===== config.mk =====
export PLATFORM = asap7
export DESIGN_NAME = mfe_result_reader_flat
export DESIGN_NICKNAME = d
export VERILOG_FILES = /design/src/rtl/mfe_pkg.sv /design/src/rtl/mfe_result_reader_if.sv /design/src/rtl/mfe_rd_fifo2.sv /design/src/rtl/mfe_result_reader.sv /design/src/flat_wrapper.sv
export SDC_FILE = /design/constraint.sdc
export NUM_CORES = 1
export LEC_CHECK = 0
export ABC_AREA = 1
export BUFFER_PORTS_ARGS = -buffer_cell BUFx2_ASAP7_75t_R
export CORE_MARGIN = 2
export CORE_UTILIZATION = 35
export CORNER = BC
export CTS_CLUSTER_DIAMETER = 40
export DETAILED_ROUTE_END_ITERATION = 6
export PLACE_DENSITY_LB_ADDON = 0.05
export SLEW_MARGIN = 20
export SYNTH_ARGS = -nofsm -noshare
export SYNTH_HDL_FRONTEND = slang
export SYNTH_HIERARCHICAL = 1
export SYNTH_MINIMUM_KEEP_SIZE = 0
export SYNTH_SLANG_ARGS = --single-unit

===== constraint.sdc =====
# times in ps, capacitances in fF
create_clock -name clk -period 280 [get_ports clk]
set_input_delay 42 -clock clk [delete_from_list [all_inputs] [get_ports clk]]
set_output_delay 42 -clock clk [all_outputs]
set_load 2 [all_outputs]

===== src/rtl/mfe_pkg.sv =====
// mfe_pkg: shared constants, reader state and pixel record for the median-filter result path.
package mfe_pkg;
   localparam int IMG_W  = 128;
   localparam int IMG_H  = 128;
   localparam int ADDR_W = 14;
   localparam int DATA_W = 8;
   localparam int X_W    = 7;
   localparam int Y_W    = 7;
   typedef enum logic [1:0] {RD_IDLE, RD_FETCH, RD_DRAIN, RD_DONE} rd_state_t;
   typedef struct packed {
      logic [DATA_W-1:0] data;
      logic [X_W-1:0]    x;
      logic [Y_W-1:0]    y;
      logic              last;
   } pixel_t;
endpackage


===== src/rtl/mfe_result_reader_if.sv =====
// mfe_result_reader_if: result-RAM read port plus outgoing pixel stream of the reader.
interface mfe_result_reader_if import mfe_pkg::*; ();
   logic [ADDR_W-1:0] raddr;
   logic              ren;
   logic [DATA_W-1:0] rdata;
   logic              pix_valid;
   logic              pix_ready;
   logic [DATA_W-1:0] pix_data;
   logic [X_W-1:0]    pix_x;
   logic [Y_W-1:0]    pix_y;
   logic              pix_last;
   modport master (output raddr, ren, pix_valid, pix_data, pix_x, pix_y, pix_last,
                   input rdata, pix_ready);
   modport slave  (input raddr, ren, pix_valid, pix_data, pix_x, pix_y, pix_last,
                   output rdata, pix_ready);
endinterface


===== src/rtl/mfe_rd_fifo2.sv =====
// mfe_rd_fifo2: 2-entry pixel FIFO; entry 0 is always the head so it can drive outputs directly.
module mfe_rd_fifo2 import mfe_pkg::*; (
   input  logic       clk,
   input  logic       reset,
   input  logic       i_push,
   input  logic       i_pop,
   input  pixel_t     i_din,
   output pixel_t     o_head,
   output logic [1:0] o_occ
);
   pixel_t     r_mem [2];
   logic [1:0] r_occ;
   logic       w_widx;
   // write slot is the occupancy left after this cycle's pop
   assign w_widx = r_occ[0] ^ i_pop;
   assign o_head = r_mem[0];
   assign o_occ  = r_occ;
   always_ff @(posedge clk or posedge reset)
      if (reset) begin
         r_mem[0] <= '0;
         r_mem[1] <= '0;
         r_occ    <= '0;
      end else begin
         if (i_pop) r_mem[0] <= r_mem[1];
         if (i_push) r_mem[w_widx] <= i_din;
         r_occ <= r_occ + {1'b0, i_push} - {1'b0, i_pop};
      end
endmodule


===== src/rtl/mfe_result_reader.sv =====
// mfe_result_reader: raster sweep of the result RAM streamed out as (x,y)-tagged pixels.
// Defining MFE_RD_CHECKSUM_EN adds o_checksum, the mod-2^16 sum of delivered pixels.
module mfe_result_reader import mfe_pkg::*; (
   input  logic        clk,
   input  logic        reset,
   input  logic        i_start,
   output logic        o_busy,
   output logic        o_done,
`ifdef MFE_RD_CHECKSUM_EN
   output logic [15:0] o_checksum,
`endif
   mfe_result_reader_if.master bus
);
   rd_state_t         r_state, w_next;
   logic [ADDR_W-1:0] r_addr, r_inf_addr;
   logic              r_inflight;
   logic              w_ren, w_pop;
   logic [1:0]        w_occ, w_pending;
   pixel_t            w_head, w_din;

   assign w_pop     = bus.pix_valid && bus.pix_ready;
   // slots committed after this edge: buffered + in flight - leaving now
   assign w_pending = w_occ + {1'b0, r_inflight} - {1'b0, w_pop};
   assign w_din     = '{data: bus.rdata, x: r_inf_addr[X_W-1:0], y: r_inf_addr[ADDR_W-1:X_W], last: &r_inf_addr};

   always_ff @(posedge clk or posedge reset)
      if (reset) r_state <= RD_IDLE;
      else r_state <= w_next;

   always_comb begin
      w_next = r_state;
      unique case (r_state)
         RD_IDLE:  w_next = i_start ? RD_FETCH : RD_IDLE;
         RD_FETCH: w_next = (w_ren && &r_addr) ? RD_DRAIN : RD_FETCH;
         RD_DRAIN: w_next = (w_pop && w_head.last) ? RD_DONE : RD_DRAIN;
         RD_DONE:  w_next = RD_IDLE;
         default:  w_next = RD_IDLE;
      endcase
   end

   always_comb begin
      w_ren  = (r_state == RD_FETCH) && !w_pending[1];
      o_busy = (r_state == RD_FETCH) || (r_state == RD_DRAIN);
      o_done = (r_state == RD_DONE);
   end

   always_ff @(posedge clk or posedge reset)
      if (reset) begin
         r_addr     <= '0;
         r_inf_addr <= '0;
         r_inflight <= 1'b0;
      end else begin
         r_inflight <= w_ren;
         r_inf_addr <= r_addr;
         if (w_ren) r_addr <= r_addr + 1'b1;
      end

   mfe_rd_fifo2 u_fifo (
      .clk    (clk),
      .reset  (reset),
      .i_push (r_inflight),
      .i_pop  (w_pop),
      .i_din  (w_din),
      .o_head (w_head),
      .o_occ  (w_occ)
   );

   assign bus.raddr     = r_addr;
   assign bus.ren       = w_ren;
   assign bus.pix_valid = (w_occ != 2'd0);
   assign bus.pix_data  = w_head.data;
   assign bus.pix_x     = w_head.x;
   assign bus.pix_y     = w_head.y;
   assign bus.pix_last  = w_head.last;

`ifdef MFE_RD_CHECKSUM_EN
   logic [15:0] r_sum;
   always_ff @(posedge clk or posedge reset)
      if (reset) r_sum <= '0;
      else if (r_state == RD_IDLE && i_start) r_sum <= '0;
      else if (w_pop) r_sum <= r_sum + 16'(bus.pix_data);
   assign o_checksum = r_sum;
`endif
endmodule

===== src/flat_wrapper.sv =====
// flat-port wrapper written by rule: the top's interface ports become plain ports
module mfe_result_reader_flat import mfe_pkg::*;
  (clk, reset, i_start, o_busy, o_done, bus_raddr, bus_ren, bus_pix_valid, bus_pix_data, bus_pix_x, bus_pix_y, bus_pix_last, bus_rdata, bus_pix_ready);
  mfe_result_reader_if bus_i ();
  input  logic clk;
  input  logic reset;
  input  logic i_start;
  output logic o_busy;
  output logic o_done;
  output wire logic [$bits(bus_i.raddr)-1:0] bus_raddr;
  output wire logic [$bits(bus_i.ren)-1:0] bus_ren;
  output wire logic [$bits(bus_i.pix_valid)-1:0] bus_pix_valid;
  output wire logic [$bits(bus_i.pix_data)-1:0] bus_pix_data;
  output wire logic [$bits(bus_i.pix_x)-1:0] bus_pix_x;
  output wire logic [$bits(bus_i.pix_y)-1:0] bus_pix_y;
  output wire logic [$bits(bus_i.pix_last)-1:0] bus_pix_last;
  input wire logic [$bits(bus_i.rdata)-1:0] bus_rdata;
  input wire logic [$bits(bus_i.pix_ready)-1:0] bus_pix_ready;
  assign bus_raddr = bus_i.raddr;
  assign bus_ren = bus_i.ren;
  assign bus_pix_valid = bus_i.pix_valid;
  assign bus_pix_data = bus_i.pix_data;
  assign bus_pix_x = bus_i.pix_x;
  assign bus_pix_y = bus_i.pix_y;
  assign bus_pix_last = bus_i.pix_last;
  assign bus_i.rdata = bus_rdata;
  assign bus_i.pix_ready = bus_pix_ready;
  mfe_result_reader u_core (.clk(clk), .reset(reset), .i_start(i_start), .o_busy(o_busy), .o_done(o_done), .bus(bus_i));
endmodule

==> results.json, run 1 <==
{
  "status": "finished clean",
  "crit_path_end_kind": "register",
  "yosysWarnings": 34,
  "nets": 603,
  "fin_tns_setup_ps": 0,
  "clockBufferDepth": 2,
  "ant_nets": 0,
  "period_share_pct": 89.06,
  "relSlewSlack_pct": 60.04,
  "fmaxAchievable_mhz": 4010,
  "slowest_delay_ps": 58,
  "rsz0062_at_grt": "false",
  "synth_area_um2": 66.79,
  "cp_top_family": "XOR/XNOR gates",
  "layout_min_cycle_time_ps": 249.4,
  "route.detailed.drc": 0,
  "slowest_stage": "DFFASRHQNx1",
  "cts_buffers": 9,
  "vdd_drop_max_mv": 4.128,
  "layout_common_cells": "NAND2x1 (106), INVx1 (83), DFFASRHQNx1 (79), TIEHIx1 (79), BUFx2 (53)",
  "p_leak_nw": 37.12,
  "synthFlopType": "DFFASRHQNx1",
  "power-per-cell-area_nw_per_um2": 12580,
  "die_h_um": 17.81,
  "grt_start_max_net_pins": 32,
  "fp-row-count": 50,
  "cts.sinks": 79,
  "antenna_cells": 0,
  "dp_worst_setup_slack_ps": 32.12,
  "synth_seq_area_share_pct": 44.84,
  "dp_hpwl_um": 890.6,
  "setup_ws_ps": 30.63,
  "first_global_vias": 3899,
  "num_vias": 4001,
  "wl_per_cell_um": 1.878,
  "pin_count": 53,
  "drt_iter0_markers": 51,
  "die-area_um2": 317.3,
  "cap_viol_max_count": 0,
  "setup_viol_count_final": 0,
  "grt-ovfl-total": 0,
  "path_cells": "INVx1, OR2x2, AND2x2, XOR2x2, BUFx3, XOR2x2",
  "grt_pass1_wl_um": 2059,
  "cp-start-kind": "register",
  "slew_viol_final": 0,
  "avgSynthCellArea_um2": 0.1386,
  "critical_path_required_ps": 316,
  "core_area_um2": 185.2,
  "cts_tree": "built",
  "die-width_um": 17.81,
  "postCtsSetupRepairBufs": 0,
  "synthCells": 482,
  "critPathKind": "reg2reg",
  "syn_to_final_growth_pct": 13.73,
  "async_flop_share_pct": 100.0,
  "gp_congestion": 0.5289,
  "cts_resized": 0,
  "insertion_delay_ps": 48,
  "nFillCells": 1001,
  "htreeDepth": 3,
  "first_pass_iters": 4,
  "io_buffers": 52,
  "min_path_type": "in2reg",
  "routed_wl_um": 1305,
  "cp_common_cell": "XOR2x2",
  "clkTransAtPathRegs_ps": 18,
  "cp_max_fo": 24,
  "ys_types": 29,
  "hold_buffers": 0,
  "drive_gt1_share_pct": 18.49,
  "track_usage_pct": 5.116,
  "synth-seq-cells": 79,
  "worstMarginPinSlew_ps": 127.9,
  "fin_worst_skew_ps": 2.939,
  "start_util_pct": 36.07,
  "cp.buffers_inverters": 2,
  "hold_viol_final": 0,
  "critPathArrivalTime_ps": 285,
  "via_per_inst": 5.757,
  "clockRootBuffer": "BUFx4",
  "final_common_cell": "NAND2x1"
}
## sequential cells by signal, summed over array words and instances, names as in the netlist
signal / count
u_core/bus.raddr: 14
u_core/u_fifo/r_mem: 23
u_core/r_state: 2
u_core/u_fifo/o_occ: 2
u_core/r_inflight: 1
u_core/r_inf_addr: 14
u_core/u_fifo/o_head: 23
## worst register-to-register path: stages (launching register included)
cell	delay [ps]
DFFASRHQNx1	58
INVx1	28
OR2x2	23
AND2x2	22
XOR2x2	32
BUFx3	39
XOR2x2	36
## metrics by stage
stage | util (%) | cell area [µm²] | hold WS (ps) | total power (W) | instances
final | 41.02 | 75.96 | 8.413 | 0.0009556 | 695
after global routing | 41.02 | 75.96 | 5.585 | 0.0009944 | 695
after CTS | 40.93 | 75.79 | 6.443 | 0.0009671 | 693
after detailed placement | 39.99 | 74.05 | 40.19 | 0.0006770 | 678
after global placement | 39.99 | 74.05 | 39.95 | 0.0006748 | 678
after floorplan | - | 70.16 | 41.10 | 0.0006406 | 559
## power by group
group / leakage [nW] / total, W / switching, W / internal [W]
Sequential: 8.57 / 0.000337 / 0.0000148 / 0.000322
Clock: 1.38 / 0.000292 / 0.000151 / 0.000141
Combinational: 27.2 / 0.000326 / 0.000231 / 0.0000952
Total: 37.1 / 0.000956 / 0.000397 / 0.000559
## cell usage after synthesis (4+ instances only)
cell type    instances  area share [%]
AND3x1               4            0.52
NAND3x1              4            0.96
OAI21x1             35             6.1
NAND2x1            106              14
BUFx6f               4            0.87
BUFx3                5            0.65
BUFx4f               4            0.70
NOR2x2               4            0.87
BUFx2               29             3.2
NOR3x1              24             5.8
AND2x2               4            0.52
AOI21x1             23             4.0
XOR2x2              11             2.6
INVx2                5            0.44
INVx1               83             5.4
DFFASRHQNx1         79              45
NOR2x1              37             4.8
## cell type report
| class | instances | area, µm² | area share, % |
|---|---|---|---|
| inverter | 90 | 4.068 | 5.355 |
| multi-input combinational | 268 | 28.82 | 37.95 |
| sequential | 79 | 29.95 | 39.42 |
| clock inverter | 2 | 0.1604 | 0.2111 |
| tie | 79 | 3.455 | 4.549 |
| timing repair buffer | 64 | 5.016 | 6.603 |
| tap | 100 | 2.916 | 3.839 |
| clock buffer | 13 | 1.575 | 2.073 |
## worst paths after layout
kind                            slack (ps)                    from                       end  cells after the start
min in group asynchronous               14                   reset      u_core/r_inf_addr[1]                      2
worst min-delay path                     8            bus_rdata[7]   u_core/u_fifo/r_mem[22]                      3
worst max register to register          31  u_core/u_fifo/o_occ[0]    u_core/u_fifo/o_occ[0]                      6
max in group asynchronous              188                   reset  u_core/u_fifo/o_head[16]                      3
worst max-delay path                    31  u_core/u_fifo/o_occ[0]    u_core/u_fifo/o_occ[0]                      6
worst min register to register          40     u_core/bus.raddr[7]      u_core/r_inf_addr[7]                      1
## routing by layer
layer	GRT usage (%)	wire length, µm	vias up
M1	-	-	1554
M2	10.90	535	2249
M3	10.30	630	147
M4	1.610	83	51
M5	2.146	55	0
M6	0	0	0
M7	0	0	-
## logic make-up after synthesis
group | count (synthesis) | share of synthesized area, %
simple gates | 192 | 29.05
buf+inv | 133 | 11.88
flops | 79 | 44.84
compound gates | 62 | 10.67
xor+xnor | 14 | 3.427
other cells | 2 | 0.1310
Power figures use the tool's default switching activity.
==> run 2: changes to the inputs <==
Clock period 280 ps to 230 ps, I/O delays scaled along.
==> results.json, run 2 (same netlist as run 1, synthesis figures left out) <==
{
  "grt_start_max_net_pins": 49,
  "track_usage_pct": 5.091,
  "fin_tns_setup_ps": 0,
  "m4_usage_pct": 1.573,
  "cp_top_family": "buffers and inverters",
  "slowest_stage": "DFFASRHQNx1",
  "critical_path_required_ps": 196,
  "cp_max_fo": 4,
  "postLayoutCoreUtil_pct": 41.70,
  "final_common_cell": "NAND2x1",
  "num_vias": 3979,
  "hold_viol_final": 0,
  "ant_nets": 0,
  "first_global_vias": 3871,
  "die-width_um": 17.81,
  "swShare_pct": 40.27,
  "htreeDepth": 3,
  "clockRootBuffer": "BUFx4",
  "power-per-cell-area_nw_per_um2": 15490,
  "insertion_delay_ps": 48,
  "first_pass_iters": 4,
  "drive_gt1_share_pct": 20.23,
  "cts_resized": 0,
  "slowest_delay_ps": 47,
  "dp_hpwl_um": 893.2,
  "critPathKind": "reg2out",
  "p_leak_nw": 38.30,
  "fmaxAchievable_mhz": 4525,
  "drt_iter0_markers": 57,
  "slew_viol_final": 0,
  "gr-usage-m3_pct": 9.972,
  "start_util_pct": 36.07,
  "critPathArrivalTime_ps": 186,
  "setup_viol_count_final": 0,
  "grt_pass1_wl_um": 2077,
  "fp-row-count": 50,
  "die_h_um": 17.81,
  "nFillCells": 980,
  "grt-ovfl-total": 0,
  "cp-start-kind": "register",
  "clockBufferDepth": 2,
  "multi_input_area_um2": 28.82,
  "comb_power_share_pct": 35.8,
  "layout_min_cycle_time_ps": 221.0,
  "path_cells": "INVx1, BUFx3, INVx1, AND3x1, NOR2x1, NOR2x2, BUFx2",
  "cap_viol_max_count": 0,
  "status": "finished clean",
  "die-area_um2": 317.3,
  "clkTransAtPathRegs_ps": 19,
  "route.detailed.drc": 0,
  "routed_wl_um": 1288,
  "cp_common_cell": "INVx1",
  "via_per_inst": 5.620,
  "worstMarginPinSlew_ps": 119.4,
  "pwr-share-clk_pct": 30.2,
  "p_int_w": 0.0007145,
  "cts.sinks": 79,
  "vdd_drop_max_mv": 5.360,
  "crit_path_end_kind": "primary output",
  "grt_use_m2_pct": 11.59,
  "layout_common_cells": "NAND2x1 (106), INVx1 (83), DFFASRHQNx1 (79), TIEHIx1 (79), BUFx2 (60)",
  "switchingPower_w": 0.0004817,
  "cp.buffers_inverters": 4,
  "fin_worst_skew_ps": 3.157,
  "gp_congestion": 0.5417,
  "seqPwrFrac_pct": 34.0,
  "period_share_pct": 96.08,
  "wl_per_cell_um": 1.819,
  "cts_buffers": 9,
  "busiest_layer": "M2",
  "seq_area_um2": 29.95,
  "io_buffers": 52,
  "relSlewSlack_pct": 62.69,
  "antenna_cells": 0,
  "core_area_um2": 185.2,
  "min_path_type": "in2reg",
  "rsz0062_at_grt": "false",
  "nets": 616,
  "syn_to_final_growth_pct": 15.61,
  "cts_tree": "built",
  "pin_count": 53
}
[run 2: power by group through the flow]
stage	clock (W)	sequential, W	combinational (W)
finish	0.000361	0.000406	0.000429
global route	0.000387	0.000407	0.000455
CTS	0.000372	0.000406	0.000432
detailed placement	0	0.000417	0.000428
global placement	0	0.000417	0.000428
floorplan	0	0.000420	0.000360
[run 2: metal layers]
layer / wire (µm) / part of all wire (%)
M2: 558 / 43
M3: 622 / 48
M4: 67 / 5.2
M5: 40 / 3.1
M6: 0 / 0
M7: 0 / 0
[run 2: per-stage QoR]
stage / area, µm² / total power [W] / worst slack (ps) / hold WS, ps / std cells
floorplan: 70.16 / 0.0007798 / 3.003 / 36.14 / 559
global placement: 74.75 / 0.0008448 / 26.10 / 39.98 / 684
detailed placement: 74.75 / 0.0008451 / 24.41 / 40.39 / 684
CTS: 77.13 / 0.001210 / 6.583 / 0.9774 / 707
global route: 77.22 / 0.001249 / 1.035 / 1.024 / 708
finish: 77.22 / 0.001196 / 9.008 / 3.109 / 708
[run 2: path summary, 6_finish.rpt]
check                      cells after the start                       end  slack (ps)              startpoint
max                                            7                   bus_ren           9  u_core/u_fifo/o_occ[0]
min                                            3   u_core/u_fifo/r_mem[21]           3            bus_rdata[6]
max reg2reg                                    8   u_core/u_fifo/o_head[8]          19  u_core/u_fifo/o_occ[1]
min reg2reg                                    1      u_core/r_inf_addr[7]          40     u_core/bus.raddr[7]
max in group asynchronous                      3  u_core/u_fifo/o_head[18]         180                   reset
min in group asynchronous                      3      u_core/r_inf_addr[3]           9                   reset
[run 2: area by class of cell]
type	instances	share of cell area, %
Timing Repair Buffer	77	8.063
Inverter	90	5.268
Clock buffer	13	2.115
Sequential cell	79	38.78
Multi-Input combinational cell	268	37.33
Tie cell	79	4.475
Clock inverter	2	0.1888
Tap cell	100	3.776
[run 2: repair_timing]
item / 4_1_cts / 5_1_grt
endpoints found under the setup margin: 1 / 1
hold buffers: 7 / 0
hold endpoints to repair: 7 / 0
setup buffers: 1 / 1
[run 2: tightest hold or removal path: stages]
cell and delay [ps]:
BUFx2 13, NAND2x1 9, NAND2x1 6
